[src/rtl/scan_display_if.sv]
// Display bus between the countdown datapath (master) and the scan controller (slave).
interface scan_display_if #(
   parameter int unsigned DIGITS = 4
);
   logic [4*DIGITS-1:0] digits_in;
   logic [DIGITS-1:0]   enable_in;
   logic [DIGITS-1:0]   blink_in;
   logic [DIGITS-1:0]   dp_in;
   logic [6:0]          seg;
   logic                dp_n;
   logic [DIGITS-1:0]   an;

   modport master (
      output digits_in, enable_in, blink_in, dp_in,
      input  seg, dp_n, an
   );

   modport slave (
      input  digits_in, enable_in, blink_in, dp_in,
      output seg, dp_n, an
   );
endinterface

[src/rtl/scan_display_ctrl.sv]
// Time-multiplexed common-anode hex display scanner with frame-latched inputs, blink and dp.
// Optional leading-zero blanking is enabled by defining LEADING_ZERO_BLANK_EN.
module scan_display_ctrl #(
   parameter int unsigned DIGITS       = 4,
   parameter int unsigned SCAN_DIV     = 50000,
   parameter int unsigned BLINK_FRAMES = 64
) (
   input  logic          clk,
   input  logic          rst_n,
   scan_display_if.slave disp
);
   localparam int unsigned IDX_W = (DIGITS > 1) ? $clog2(DIGITS) : 1;
   localparam int unsigned PRE_W = (SCAN_DIV > 1) ? $clog2(SCAN_DIV) : 1;
   localparam int unsigned FRM_W = (BLINK_FRAMES > 1) ? $clog2(BLINK_FRAMES) : 1;
   localparam int unsigned NIB_W = 4 * DIGITS;

   localparam logic [PRE_W-1:0] PRE_LAST = PRE_W'(SCAN_DIV - 1);
   localparam logic [IDX_W-1:0] IDX_LAST = IDX_W'(DIGITS - 1);
   localparam logic [FRM_W-1:0] FRM_LAST = FRM_W'(BLINK_FRAMES - 1);

   logic [PRE_W-1:0]  pre_q;
   logic [IDX_W-1:0]  idx_q;
   logic [FRM_W-1:0]  frm_q;
   logic              phase_q;
   logic [NIB_W-1:0]  sh_dig_q;
   logic [DIGITS-1:0] sh_en_q;
   logic [DIGITS-1:0] sh_bl_q;
   logic [DIGITS-1:0] sh_dp_q;
   logic [DIGITS-1:0] lz_c;
   logic [DIGITS-1:0] sh_lz_q;

   logic              tick_c;
   logic              frame_end_c;
   logic [3:0]        nib_c;
   logic              vis_c;
   logic [6:0]        seg_c;
   logic              dp_n_c;
   logic [DIGITS-1:0] an_c;

   function automatic logic [6:0] hex_decode(input logic [3:0] v);
      logic [6:0] s;
      case (v)
         4'h0: s = 7'b0000001;
         4'h1: s = 7'b1001111;
         4'h2: s = 7'b0010010;
         4'h3: s = 7'b0000110;
         4'h4: s = 7'b1001100;
         4'h5: s = 7'b0100100;
         4'h6: s = 7'b0100000;
         4'h7: s = 7'b0001111;
         4'h8: s = 7'b0000000;
         4'h9: s = 7'b0000100;
         4'ha: s = 7'b0001000;
         4'hb: s = 7'b1100000;
         4'hc: s = 7'b0110001;
         4'hd: s = 7'b1000010;
         4'he: s = 7'b0110000;
         default: s = 7'b0111000;
      endcase
      return s;
   endfunction

   assign tick_c      = (pre_q == PRE_LAST);
   assign frame_end_c = tick_c && (idx_q == IDX_LAST);

`ifdef LEADING_ZERO_BLANK_EN
   // A zero digit is blanked while every enabled digit above it is also zero.
   always_comb begin
      logic above_zero;
      lz_c       = '0;
      above_zero = 1'b1;
      for (int i = int'(DIGITS) - 1; i >= 0; i--) begin
         lz_c[i] = (i != 0) && above_zero && (disp.digits_in[4*i +: 4] == 4'h0);
         if (disp.enable_in[i] && (disp.digits_in[4*i +: 4] != 4'h0)) begin
            above_zero = 1'b0;
         end
      end
   end
`else
   assign lz_c = '0;
`endif

   // Prescaler, digit index, frame/blink counters and frame-end shadow load.
   always_ff @(posedge clk or negedge rst_n) begin
      if (!rst_n) begin
         pre_q    <= '0;
         idx_q    <= '0;
         frm_q    <= '0;
         phase_q  <= 1'b0;
         sh_dig_q <= '0;
         sh_en_q  <= '0;
         sh_bl_q  <= '0;
         sh_dp_q  <= '0;
         sh_lz_q  <= '0;
      end else begin
         pre_q <= tick_c ? '0 : pre_q + PRE_W'(1);
         if (tick_c) begin
            idx_q <= (idx_q == IDX_LAST) ? '0 : idx_q + IDX_W'(1);
         end
         if (frame_end_c) begin
            sh_dig_q <= disp.digits_in;
            sh_en_q  <= disp.enable_in;
            sh_bl_q  <= disp.blink_in;
            sh_dp_q  <= disp.dp_in;
            sh_lz_q  <= lz_c;
            if (frm_q == FRM_LAST) begin
               frm_q   <= '0;
               phase_q <= ~phase_q;
            end else begin
               frm_q <= frm_q + FRM_W'(1);
            end
         end
      end
   end

   always_comb begin
      nib_c  = sh_dig_q[4*idx_q +: 4];
      an_c   = ~(DIGITS'(1) << idx_q);
      vis_c  = sh_en_q[idx_q] & ~(sh_bl_q[idx_q] & phase_q);
      seg_c  = 7'b1111111;
      dp_n_c = 1'b1;
      if (vis_c) begin
         // Leading-zero digits keep their dp but lose the segments.
         seg_c  = sh_lz_q[idx_q] ? 7'b1111111 : hex_decode(nib_c);
         dp_n_c = ~sh_dp_q[idx_q];
      end
   end

   always_ff @(posedge clk or negedge rst_n) begin
      if (!rst_n) begin
         disp.an   <= '1;
         disp.seg  <= 7'b1111111;
         disp.dp_n <= 1'b1;
      end else begin
         disp.an   <= an_c;
         disp.seg  <= seg_c;
         disp.dp_n <= dp_n_c;
      end
   end
endmodule

[src/flat_wrapper.sv]
// flat-port wrapper written by rule: the top's interface ports become plain ports
module scan_display_ctrl_flat 
#(
   parameter int unsigned DIGITS       = 4,
   parameter int unsigned SCAN_DIV     = 50000,
   parameter int unsigned BLINK_FRAMES = 64
)
  (clk, rst_n, disp_digits_in, disp_enable_in, disp_blink_in, disp_dp_in, disp_seg, disp_dp_n, disp_an);
  scan_display_if #(.DIGITS(DIGITS)) disp_i ();
  input  logic clk;
  input  logic rst_n;
  input wire logic [$bits(disp_i.digits_in)-1:0] disp_digits_in;
  input wire logic [$bits(disp_i.enable_in)-1:0] disp_enable_in;
  input wire logic [$bits(disp_i.blink_in)-1:0] disp_blink_in;
  input wire logic [$bits(disp_i.dp_in)-1:0] disp_dp_in;
  output wire logic [$bits(disp_i.seg)-1:0] disp_seg;
  output wire logic [$bits(disp_i.dp_n)-1:0] disp_dp_n;
  output wire logic [$bits(disp_i.an)-1:0] disp_an;
  assign disp_i.digits_in = disp_digits_in;
  assign disp_i.enable_in = disp_enable_in;
  assign disp_i.blink_in = disp_blink_in;
  assign disp_i.dp_in = disp_dp_in;
  assign disp_seg = disp_i.seg;
  assign disp_dp_n = disp_i.dp_n;
  assign disp_an = disp_i.an;
  scan_display_ctrl #(.DIGITS(DIGITS), .SCAN_DIV(SCAN_DIV), .BLINK_FRAMES(BLINK_FRAMES)) u_core (.clk(clk), .rst_n(rst_n), .disp(disp_i));
endmodule
[config.mk]
export PLATFORM = ihp-sg13g2
export DESIGN_NAME = scan_display_ctrl_flat
export DESIGN_NICKNAME = d
export VERILOG_FILES = /design/src/rtl/scan_display_if.sv /design/src/rtl/scan_display_ctrl.sv /design/src/flat_wrapper.sv
export SDC_FILE = /design/constraint.sdc
export NUM_CORES = 1
export LEC_CHECK = 0
export BUFFER_PORTS_ARGS = -buffer_cell sg13g2_buf_4
export CORE_MARGIN = 24
export CORE_UTILIZATION = 53
export CTS_BUF_LIST = sg13g2_buf_4 sg13g2_buf_8
export DETAILED_ROUTE_END_ITERATION = 7
export GPL_TIMING_DRIVEN = 0
export PLACE_DENSITY = 0.77
export SYNTH_ARGS = -nofsm -noshare
export SYNTH_HDL_FRONTEND = slang
export SYNTH_SLANG_ARGS = --single-unit
[constraint.sdc]
create_clock -name clk -period 1.4 [get_ports clk]
set_input_delay 0.14 -clock clk [delete_from_list [all_inputs] [get_ports clk]]
set_output_delay 0.14 -clock clk [all_outputs]
set_load 0.03 [all_outputs]
* Yosys cells after proc, flatten, opt, wreduce, memory -nomap -nowiden
Memories as Yosys holds them, arrays and structs flattened. Cells that the tools add are included.
Operators by class: divide/modulo/power cells 0, bitwise operators 6, equal/unequal tests 3, $add $sub $neg 3, shifts and indexed selects 2, $lt $le $gt $ge 1, multipliers 0, mux-type cells 14, reduce and logical (&&, ||, !) cells 2
Operators by type and width (number):
- adder 16 x 1 -> 16 bit, second input constant | 1
- == test 16 bit, second input constant | 1
- two-way mux 16 bit | 1
- variable part select 16 x 5 -> 4 bit | 1
- two-way mux 7 bit | 2
- binary-select mux 1 bit (select 2 bit) | 4
- adder 6 x 1 -> 6 bit, second input constant | 1
- == test 6 bit, second input constant | 1
- two-way mux 6 bit | 1
- two-way mux 1 bit | 5
- inverter 4 bit | 1
- << shifter 1 x 2 -> 4 bit, first input constant | 1
- < comparator 2 x 3 -> 1 bit, second input constant | 1
- inverter 1 bit | 3
- adder 2 x 1 -> 2 bit, second input constant | 1
- AND 1 bit | 2
- == test 2 bit, second input constant | 1
- two-way mux 2 bit | 1
- AND reduction 2 bit | 1
- logical AND 1 bit | 1
Storage, ports and cells: memory bits (writable) 0, flip-flop bits (word level) 65, output and inout bits 12, memories 1, input bits 30, memory bits (read-only) 112, latch bits 0, word-level logic and storage cells 43
Memory list:
- (no name shown) | words 16, bits a word 7, rd ports 1, clocked after Yosys merged registers in 0, write ports 0, RTL line scan_display_ctrl.sv:42 | case (v)

* Depth between registers and ports, before layout
Gate-level depths: netlist of the first run.
depth in word-level cells 6, mapped depth 6

* Least setup slack after synthesis of the first run
OpenSTA, ideal clock, no wires.
path type register to register, start reg u_core.pre_q[6], end reg u_core.sh_dp_q[3], cell stages (with the launch flop) 6, arrival 1.138 ns, setup time 0.122 ns, required time 1.278 ns, period minus slack after synthesis 1.259 ns, setup slack 0.141 ns, buffers on the path 1, cell sequence dfrbpq_1 -> nor2b_2 -> nand4_1 -> nor3_2 -> buf_8 -> mux2_1
Between the ends: longest elaborated chain between the ends 2
RTL lines:
- from (decl) | RTL line scan_display_ctrl.sv:21 | logic [PRE_W-1:0] pre_q;
- from (signal assigned) | RTL line scan_display_ctrl.sv:96 | pre_q <= tick_c ? '0 : pre_q + PRE_W'(1);
- == test 16 bit | RTL line scan_display_ctrl.sv:63 | assign tick_c = (pre_q == PRE_LAST);
- logical AND 1 bit | RTL line scan_display_ctrl.sv:64 | assign frame_end_c = tick_c && (idx_q == IDX_LAST);
- to (signal assigned) | RTL line scan_display_ctrl.sv:104 | sh_dp_q <= disp.dp_in;
- to (decl) | RTL line scan_display_ctrl.sv:28 | logic [DIGITS-1:0] sh_dp_q;
No other way between the ends. A chain may end at the register's enable or synchronous reset.

* Worst setup path in the final report of the first run
start reg u_core.idx_q[1], end reg u_core.disp.seg[5] (netlist name)
Between the ends: longest elaborated chain between the ends 6, elaborated cells between the ends (all ways) 13, those cells by class 1 x shift; 8 x mux; 3 x bitwise; 1 x memory
RTL lines:
- from (decl) | RTL line scan_display_ctrl.sv:22 | logic [IDX_W-1:0] idx_q;
- from (signal assigned) | RTL line scan_display_ctrl.sv:98 | idx_q <= (idx_q == IDX_LAST) ? '0 : idx_q + IDX_W'(1);
- parallel branches: the longest is 5 deep, another holds memory (16 x 7 bit)
- two-way mux 7 bit (*) | RTL line scan_display_ctrl.sv:122 | if (vis_c) begin
Every way passes the cells marked *. The select of a mux whose other input is x is not followed.

==> results of run 1 <==
logic make-up (layout without fill, tap and decap cells):
family,Yosys count,after routing,synth area share (%)
compound gates,10,10,2.18
xor+xnor,25,25,6.82
buf+inv,28,155,4.13
flops,65,65,59.8
mux,35,35,14.6
simple gates,73,73,12.5
synthesized netlist by cell type (all sizes together), types with 2 or more instances:
cell | instances | area [um2]
nor2b | 8 | 76.2
nand3 | 6 | 54.4
xnor2 | 14 | 203
inv | 20 | 109
mux2 | 28 | 508
nor3 | 5 | 59.9
xor2 | 11 | 160
dfrbpq | 65 | 3180
a221oi | 4 | 58.1
mux4 | 7 | 267
nor2 | 19 | 138
nand2b | 3 | 27.2
nor4 | 2 | 32.7
nand2 | 15 | 112
and2 | 5 | 47.2
nand4 | 8 | 87.1
o21ai | 4 | 36.3
buf | 8 | 111
cell usage in the layout, fill, tap and decap left out, drive strengths merged:
master        n
a21o          1
a21oi         1
a221oi        4
and2          5
and4          1
buf          92
dfrbpq       65
dlygate4sd3  28
inv          35
mux2         28
mux4          7
nand2        15
nand2b        3
nand3         6
nand4         8
nor2         19
nor2b         8
nor3          5
nor4          2
o21ai         4
or4           1
xnor2        14
xor2         11
metal layers:
layer,track usage (%),vias up
Metal1,-,1103
Metal2,16.2,926
Metal3,9.13,36
Metal4,0,0
Metal5,0,-
report_power, final:
part	switching, mW	total (mW)	internal [mW]
Clock	0.527	1.42	0.891
Sequential	0	2.49	2.49
Combinational	0.0430	0.126	0.0834
flip-flops by register name, indices dropped and copies added (netlist names):
signal and flops:
u_core.disp.an 4, u_core.disp.dp_n 1, u_core.disp.seg 7, u_core.frm_q 6
u_core.idx_q 2, u_core.phase_q 1, u_core.pre_q 16, u_core.sh_bl_q 4
u_core.sh_dig_q 16, u_core.sh_dp_q 4, u_core.sh_en_q 4
per-stage QoR:
stage,instances,TNS [ps]
3_3_place_gp,277,-852
6_report,363,0
3_5_place_dp,295,-8520
2_1_floorplan,236,0
5_1_grt,363,0
4_1_cts,352,0
path summary, 6_finish.rpt:
path                                       from            endpoint  slack (ps)  depth (start not counted)
min in group clk                u_core.frm_q[5]     u_core.frm_q[5]         280                          1
worst min-delay path                      rst_n    u_core.pre_q[12]         160                          2
max in group asynchronous                 rst_n   u_core.sh_dp_q[0]         630                          4
worst min register to register  u_core.frm_q[5]     u_core.frm_q[5]         280                          1
worst max-delay path            u_core.idx_q[1]  u_core.disp.seg[5]          90                          6
worst max register to register  u_core.idx_q[1]  u_core.disp.seg[5]          90                          6
area by class of cell:
type / instances / area, um2 / area share [%]
Sequential cell: 65 / 3190 / 44.9
Multi-Input combinational cell: 143 / 1930 / 27.2
Timing Repair Buffer: 95 / 1290 / 18.1
Clock buffer: 17 / 392 / 5.52
Buffer: 8 / 111 / 1.56
Inverter: 20 / 109 / 1.53
Clock inverter: 15 / 81.6 / 1.15
repair_timing:
item                       4_1_cts  5_1_grt
hold buffers                    22        6
setup buffers                    3        5
setup endpoints to repair       40       20
hold endpoints to repair        22        6
resized for setup                7        6
pin swaps                        2        1
==> flow_summary_export.csv, run 1 <==
group,metric,value,unit
run_status,run_status,"finished, violations left",
run_status,failed_checks,"fanout limit",
detailed_routing,ant_nets,0,
die,total_die_area,22000,um2
timing,max_slew_headroom_at_the_worst_pin,88.6,%
die,core,9430,um2
global_routing,grt_overflow,0,
cts,cts.clk_slew.worst_paths,30,ps
cts,cts_tree,"built",
detailed_routing,route.metal3.wl,3860,um
timing,hold_slack,156,ps
global_routing,global_route.usage.total,6.14,%
detailed_routing,drt-vias-per-instance,5.69,
synthesis,synth.yosys.seq_area_share,59.8,%
critical_path,end_kind,"flop",
cts,insertion_delay,330,ps
cts,clock_tree.root_cell,"buf_4",
critical_path,cpPeakStageDelay,320,ps
synthesis,post_synth_inst_count,236,
layout,utilization,75.3,%
detailed_routing,routed-wl-metal4,208,um
layout,diodes,0,
cts,cts_htree_levels,4,
cts,number_of_buffers_created_by_cts,17,
synthesis,synth.cell_area,5320,um2
critical_path,path_cells,"buf_2, buf_4, mux4_1, nand2b_2, o21ai_1, a221oi_1",
synthesis,synth.net_count,266,
detailed_routing,dr_vias,2065,
global_routing,first_pass_grt_wire_length,14500,um
timing,worst_pin_slew,287,ps
cts,cts-root-to-sink-buffers,2,
die,boundaryPins,42,
critical_path,critical_path.max_fanout,8,
detailed_routing,avgRoutedWirePerCell,26.0,um
die,num_rows,25,
timing,finalCritPeriodShare,93.2,%
global_routing,vias_in_the_first_global_route,2159,
global_routing,grt_start_max_net_pins,17,
timing,slew_violations,0,
timing,timing.final.setup_violations,0,
placement,gp_routability_congestion,0.496,
detailed_routing,drt_iter0_markers,172,
layout,fin_area,7100,um2
detailed_routing,maxUsedRoutingLayer,"Metal4",
timing,final_period_minus_worst_setup_slack,1310,ps
die,initial_utilization,56.4,%
placement,numPortBuffers,41,
placement,place_hpwl,6320,um
layout,filler_cell_count,368,
detailed_routing,route.final.wire_length,9430,um
global_routing,antenna_found_initial,0,
timing,finalClockSkew,3.65,ps
synthesis,synth-main-ff-cell,"dfrbpq_1",
timing,rsz0062_at_grt,"false",
power_and_ir_drop,design_power_total,4.04,mW
die,die-width,148,um
detailed_routing,wl_metal2,5360,um
detailed_routing,drtPass1Iterations,4,
timing,max_fanout_violation_count,1,
timing,timing.final.hold_violations,0,
timing,setup_slack,94.9,ps
critical_path,worst-path-buf-inv,2,
timing,clock.fmax,766,MHz
critical_path,path_class,"reg -> reg",
synthesis,yosysWarnings,1,
layout,syn2layout_area_growth,33.4,%
die,num_tap_cells,0,
power_and_ir_drop,power.density_cell_area,569,nW/um2
synthesis,ys_types,29,
layout,nNetsFinal,380,
critical_path,crit_path_top_delay_cell,"mux4_1",
min_path,hold_path_class,"in -> async",
power_and_ir_drop,maximum_resistive_drop_on_vdd,6.33,mV
synthesis,synth-seq-cells,65,
critical_path,setup.worst_path.start_class,"flop",
job,drv.max_cap_violation_count,0,
critical_path,cp.required,1590,ps
placement,detailedPlace.worstSlack,-330,ps
critical_path,critPathTopFamily,"multiplexers",
synthesis,syn_avg_cell_area,22.5,um2
power_and_ir_drop,p_leak,207,nW
die,die_height,148,um
layout,share_of_post_route_cells_with_drive_strength_above_1,22.6,%
detailed_routing,post-route-drc-count,0,
critical_path,timing.critical_path.arrival,1490,ps
cts,clock_sinks,65,
placement,postPlaceCellArea,6050,um2
Note: power is estimated with default switching activity, not from simulation.
==> run 2, diff against run 1 <==
--- a/config.mk
+++ b/config.mk
@@ -7,10 +7,12 @@
 export LEC_CHECK = 0
 export BUFFER_PORTS_ARGS = -buffer_cell sg13g2_buf_4
+export CELL_PAD_IN_SITES_DETAIL_PLACEMENT = 2
+export CELL_PAD_IN_SITES_GLOBAL_PLACEMENT = 2
 export CORE_MARGIN = 24
-export CORE_UTILIZATION = 53
+export CORE_UTILIZATION = 42
 export CTS_BUF_LIST = sg13g2_buf_4 sg13g2_buf_8
 export DETAILED_ROUTE_END_ITERATION = 7
 export GPL_TIMING_DRIVEN = 0
-export PLACE_DENSITY = 0.77
+export PLACE_DENSITY_LB_ADDON = 0.1
 export SYNTH_ARGS = -nofsm -noshare
 export SYNTH_HDL_FRONTEND = slang
==> constraint.sdc (replaced) <==
create_clock -name clk -period 1.4 [get_ports clk]
set_input_delay 0.14 -clock clk [delete_from_list [all_inputs] [get_ports clk]]
set_output_delay 0.14 -clock clk [all_outputs]
set_load 0.02 [all_outputs]
==> run 2 against run 1 <==
The run still ends with fanout limit unresolved. Sequential power is essentially flat. Combinational power is essentially flat. Count of clock-buffer cells in the layout is the same. Die area grew 17%. Clock skew grew 2.1 ps. Final cell count grew 0.55%. Global-route usage shrank 0.54 points. Utilization shrank 17 points.
==> flow_summary_export.csv, run 2 (synthesis gave the netlist of run 1 again) <==
group,metric,value,unit
run_status,run_status,"finished, violations left",
run_status,failed_checks,"fanout limit",
layout,layout_commonest_cell,"dfrbpq_1",
detailed_routing,drtPass1Iterations,4,
timing,setup_slack,83.1,ps
cts,cts-root-to-sink-buffers,2,
die,num_tap_cells,0,
layout,utilization,58.1,%
placement,numPortBuffers,41,
placement,detailedPlace.worstSlack,-334,ps
die,num_rows,29,
timing,worst_pin_slew,274,ps
timing,max_fanout_violation_count,1,
cts,cts_tree,"built",
detailed_routing,route.metal3.wl,4280,um
timing,final.setup.tns,0,ps
detailed_routing,wl_metal2,6160,um
global_routing,first_pass_grt_wire_length,16300,um
timing,max_slew_headroom_at_the_worst_pin,89.1,%
die,initial_utilization,43.2,%
critical_path,cp.required,1610,ps
layout,nNetsFinal,382,
critical_path,path_class,"reg -> reg",
critical_path,timing.critical_path.arrival,1530,ps
die,die-width,161,um
critical_path,end_kind,"flop",
timing,timing.final.hold_violations,0,
detailed_routing,dr_vias,2081,
min_path,hold_path_class,"in -> async",
detailed_routing,avgRoutedWirePerCell,28.6,um
timing,slew_violations,0,
detailed_routing,route.final.wire_length,10500,um
critical_path,crit_path_top_delay_cell,"dfrbpq_1",
cts,clock_tree.root_cell,"buf_4",
timing,clock.fmax,759,MHz
detailed_routing,post-route-drc-count,0,
detailed_routing,routed-wl-metal4,7,um
die,total_die_area,25800,um2
cts,cts_htree_levels,4,
layout,syn2layout_area_growth,34.4,%
detailed_routing,drt_iter0_markers,100,
power_and_ir_drop,design_power_total,4.08,mW
detailed_routing,ant_nets,0,
global_routing,vias_in_the_first_global_route,2445,
global_routing,grt_start_max_net_pins,17,
power_and_ir_drop,p_leak,378,nW
cts,insertion_delay,330,ps
layout,fin_area,7150,um2
die,die_height,161,um
critical_path,cpPeakStageDelay,220,ps
global_routing,global_route.usage.total,5.60,%
critical_path,critical_path.max_fanout,8,
layout,diodes,0,
critical_path,setup.worst_path.start_class,"flop",
power_and_ir_drop,power.density_cell_area,570,nW/um2
detailed_routing,drt-vias-per-instance,5.70,
timing,final_period_minus_worst_setup_slack,1320,ps
global_routing,antenna_found_initial,0,
placement,place_hpwl,6910,um
timing,finalCritPeriodShare,94.1,%
layout,top_regs,"u_core.pre_q x16, u_core.sh_dig_q x16, u_core.disp.seg x7",
cts,clock_sinks,65,
die,boundaryPins,42,
timing,timing.final.setup_violations,0,
timing,finalClockSkew,5.71,ps
global_routing,grt_overflow,0,
placement,postPlaceCellArea,6050,um2
power_and_ir_drop,maximum_resistive_drop_on_vdd,5.06,mV
cts,cts.clk_slew.worst_paths,30,ps
job,drv.max_cap_violation_count,0,
cts,number_of_buffers_created_by_cts,17,
critical_path,path_cells,"and2_2, nand4_1, buf_2, nor3_2, buf_8, buf_8, buf_2, mux2_1",
layout,share_of_post_route_cells_with_drive_strength_above_1,23.6,%
layout,layout.cells.most_common_list,"dfrbpq_1 (63), buf_4 (45), inv_1 (35)",
die,core,12300,um2
placement,gp_routability_congestion,0.485,
run 2: where the power goes:
group	internal [mW]	switching, mW	total [mW]
logic	0.0834	0.0436	0.127
clock network	0.892	0.562	1.45
registers	2.49	0	2.49
run 2: routing by layer:
metal | GRT usage [%] | part of all wire, % | up-vias
Metal1 | - | - | 1111
Metal2 | 14.2 | 59 | 968
Metal3 | 8.81 | 41 | 2
Metal4 | 0 | 0.067 | 0
Metal5 | 0 | 0 | -
run 2: final cells by class:
| cell class | instances | area [um2] |
|---|---|---|
| fill | 654 | 5160 |
| clock inverter | 15 | 81.6 |
| timing repair buffer | 97 | 1340 |
| buffer | 8 | 111 |
| clock buffer | 17 | 392 |
| sequential | 65 | 3190 |
| inverter | 20 | 109 |
| multi-input combinational | 143 | 1940 |
run 2: timing repair:
action,in CTS,in global routing
pin swaps,3,3
setup buffers,5,5
gates resized for setup,10,10
hold endpoints to repair,25,3
endpoints found under the setup margin,44,34
hold buffers,25,3
gates cloned,0,0
run 2: metrics by stage:
step | cells | hold slack, ps
floorplan | 236 | 237
global placement | 277 | 266
detailed placement | 295 | 281
CTS | 357 | 1.21
global route | 365 | 115
finish | 365 | 118
run 2: worst paths after layout:
check | startpoint | end | slack [ps] | depth (start not counted)
max | u_core.pre_q[8] | u_core.sh_dig_q[15] | 80 | 8
min | rst_n | u_core.sh_dig_q[8] | 120 | 2
max reg2reg | u_core.pre_q[8] | u_core.sh_dig_q[15] | 80 | 8
min reg2reg | u_core.frm_q[5] | u_core.frm_q[5] | 280 | 1
max in group asynchronous | rst_n | u_core.sh_dig_q[5] | 670 | 4
min in group clk | u_core.frm_q[5] | u_core.frm_q[5] | 280 | 1
run 2: critical path, delay by kind of cell (launching register included):
kind | cells | cell delay (ps)
flip-flops | 1 | 220
AND/OR/NAND/NOR | 3 | 330
multiplexers | 1 | 200
buffers and inverters | 4 | 450
==> run 3, diff against run 2 <==
- CORE_UTILIZATION: 42 -> 41
- CTS_BUF_LIST: sg13g2_buf_4 sg13g2_buf_8 -> unset
==> run 3 against run 2 <==
The flow still finishes with violations (fanout limit). Final cell count down 0.55%. Wire length is 2.0% higher. Sequential share of layout area is 0.079 points higher. Register-to-register slack about the same. Power grew 0.14%. Combinational power hardly changed. Critical path depth unchanged. Non-clock buffer count decreased by 2. Flip-flop and latch count stayed put. Critical path type unchanged. Highest routed layer unchanged.
==> flow_summary_export.csv, run 3 (synthesis gave the netlist of run 1 again) <==
group,metric,value,unit
placement,numPortBuffers,41,
global_routing,grt_overflow,0,
cts,cts_tree,"built",
critical_path,critical_r2r_launch,"u_core.idx_q[0]",
critical_path,critPathLaunch,"u_core.idx_q[0]",
power_and_ir_drop,maximum_resistive_drop_on_vdd,4.17,mV
detailed_routing,route.final.wire_length,10700,um
placement,postPlaceCellArea,6050,um2
critical_path,rr_worst_depth,8,
power_and_ir_drop,p_leak,387,nW
run_status,failed_checks,"fanout limit",
detailed_routing,wl_metal2,6180,um
global_routing,global_route.usage.total,5.85,%
power_and_ir_drop,share_seq_of_total_power,61.1,%
critical_path,worst-path-buf-inv,4,
placement,placedCellCount,296,
cts,cts.clk_slew.worst_paths,30,ps
critical_path,critical_path.max_fanout,8,
power_and_ir_drop,power.density_cell_area,572,nW/um2
layout,syn2layout_area_growth,34.2,%
cts,number_of_buffers_created_by_cts,17,
min_path,hold_path_class,"in -> async",
timing,max_slew_headroom_at_the_worst_pin,87.4,%
die,num_rows,29,
timing,max_fanout_violation_count,1,
layout,layout_commonest_cell,"dfrbpq_1",
die,die-width,162,um
detailed_routing,ant_nets,0,
critical_path,cpPeakStageDelay,240,ps
layout,nNetsFinal,380,
global_routing,antenna_found_initial,0,
timing,setup_slack,93.2,ps
job,drv.max_cap_violation_count,0,
critical_path,cp.required,1590,ps
critical_path,path_class,"reg -> reg",
detailed_routing,dr_vias,2079,
power_and_ir_drop,p_sw,610,uW
cts,clock_tree.root_cell,"buf_4",
critical_path,crit_path_top_delay_cell,"mux4_1",
critical_path,end_kind,"flop",
die,num_tap_cells,0,
timing,finalCritPeriodShare,93.3,%
die,initial_utilization,42.7,%
layout,top_regs,"u_core.pre_q x16, u_core.sh_dig_q x16, u_core.disp.seg x7",
global_routing,first_pass_grt_wire_length,16800,um
critical_path,reg2reg_slack,90,ps
timing,clock.fmax,765,MHz
layout,utilization,57.3,%
die,boundaryPins,42,
die,total_die_area,26200,um2
detailed_routing,routed-wl-metal4,89,um
power_and_ir_drop,pwr-share-clk,35.8,%
timing,hold_slack,291,ps
placement,gp_routability_congestion,0.492,
cts,cts-root-to-sink-buffers,2,
critical_path,critPathTopFamily,"buffers and inverters",
layout,share_of_post_route_cells_with_drive_strength_above_1,23.7,%
die,die_height,162,um
die,core,12500,um2
critical_path,timing.critical_path.mode_cell,"buf_2",
timing,worst_pin_slew,316,ps
timing,final.setup.tns,0,ps
timing,timing.final.hold_violations,0,
detailed_routing,drt_iter0_markers,112,
timing,final_period_minus_worst_setup_slack,1310,ps
timing,timing.final.setup_violations,0,
layout,fin_area,7140,um2
critical_path,setup.worst_path.start_class,"flop",
timing,finalClockSkew,6.53,ps
power_and_ir_drop,share_comb_of_total_power,3.1,%
critical_path,timing.critical_path.arrival,1500,ps
layout,diodes,0,
cts,insertion_delay,340,ps
cts,cts_htree_levels,4,
placement,detailedPlace.worstSlack,-365,ps
power_and_ir_drop,power.share.switching,14.9,%
global_routing,grt_start_max_net_pins,17,
power_and_ir_drop,internal_power,3.47,mW
timing,slew_violations,0,
detailed_routing,route.metal3.wl,4390,um
detailed_routing,post-route-drc-count,0,
critical_path,path_cells,"buf_2, buf_8, mux4_1, buf_1, buf_2, nand2b_2, o21ai_1, a221oi_1",
detailed_routing,avgRoutedWirePerCell,29.4,um
placement,place_hpwl,7190,um
global_routing,vias_in_the_first_global_route,2363,
run_status,run_status,"finished, violations left",
detailed_routing,drtPass1Iterations,4,
cts,clock_sinks,65,
layout,layout.cells.most_common_list,"dfrbpq_1 (63), buf_4 (45), inv_1 (35)",
layout,final_cells,363,
power_and_ir_drop,design_power_total,4.08,mW
detailed_routing,drt-vias-per-instance,5.73,
critical_path,worstReg2RegEnd,"u_core.disp.seg[5]",
-- run 3: final cells by class --
class / count / area [um2]
fill: 670 / 5330
sequential: 65 / 3190
multi-input combinational: 143 / 1940
timing repair buffer: 95 / 1320
clock buffer: 17 / 392
buffer: 8 / 111
inverter: 20 / 109
clock inverter: 15 / 81.6
-- run 3: worst max-delay path by stage --
stage,to,slack (ps),depth (start not counted)
after global routing,u_core.disp.seg[6],-5,8
after CTS,u_core.disp.seg[5],10,8
final,u_core.disp.seg[5],90,8
after detailed placement,u_core.sh_dig_q[12],-370,6
after global placement,u_core.sh_dig_q[11],-80,5
after floorplan,u_core.sh_dp_q[3],140,5
-- run 3: power groups by stage --
| stage | clock [mW] | combinational (mW) | sequential, mW |
|---|---|---|---|
| floorplan | 0 | 0.0000259 | 2.52 |
| global placement | 0 | 0.0676 | 2.52 |
| detailed placement | 0 | 0.0772 | 2.52 |
| CTS | 1.48 | 0.127 | 2.49 |
| global route | 1.56 | 0.137 | 2.49 |
| finish | 1.46 | 0.128 | 2.49 |
-- run 3: routing by layer --
metal / global-route usage [%] / share of wire, % / vias up
Metal2: 15.9 / 58 / 961
Metal3: 8.34 / 41 / 18
Metal1: - / - / 1100
Metal4: 0 / 0.83 / 0
Metal5: 0 / 0 / -
-- run 3: repair_timing --
item | 4_1_cts | 5_1_grt
endpoints found under the setup margin | 43 | 30
hold buffers | 28 | 0
setup buffers | 7 | 0
resized for setup | 9 | 12
pin swaps | 2 | 2
hold endpoints to repair | 28 | 0
cloned | 0 | 0
-- run 3: worst register-to-register path: stages, from the launching register on --
cell and delay [ps]:
dfrbpq_2 220, buf_2 110, buf_8 100, mux4_1 240, buf_1 90, buf_2 130
nand2b_2 60, o21ai_1 50, a221oi_1 160
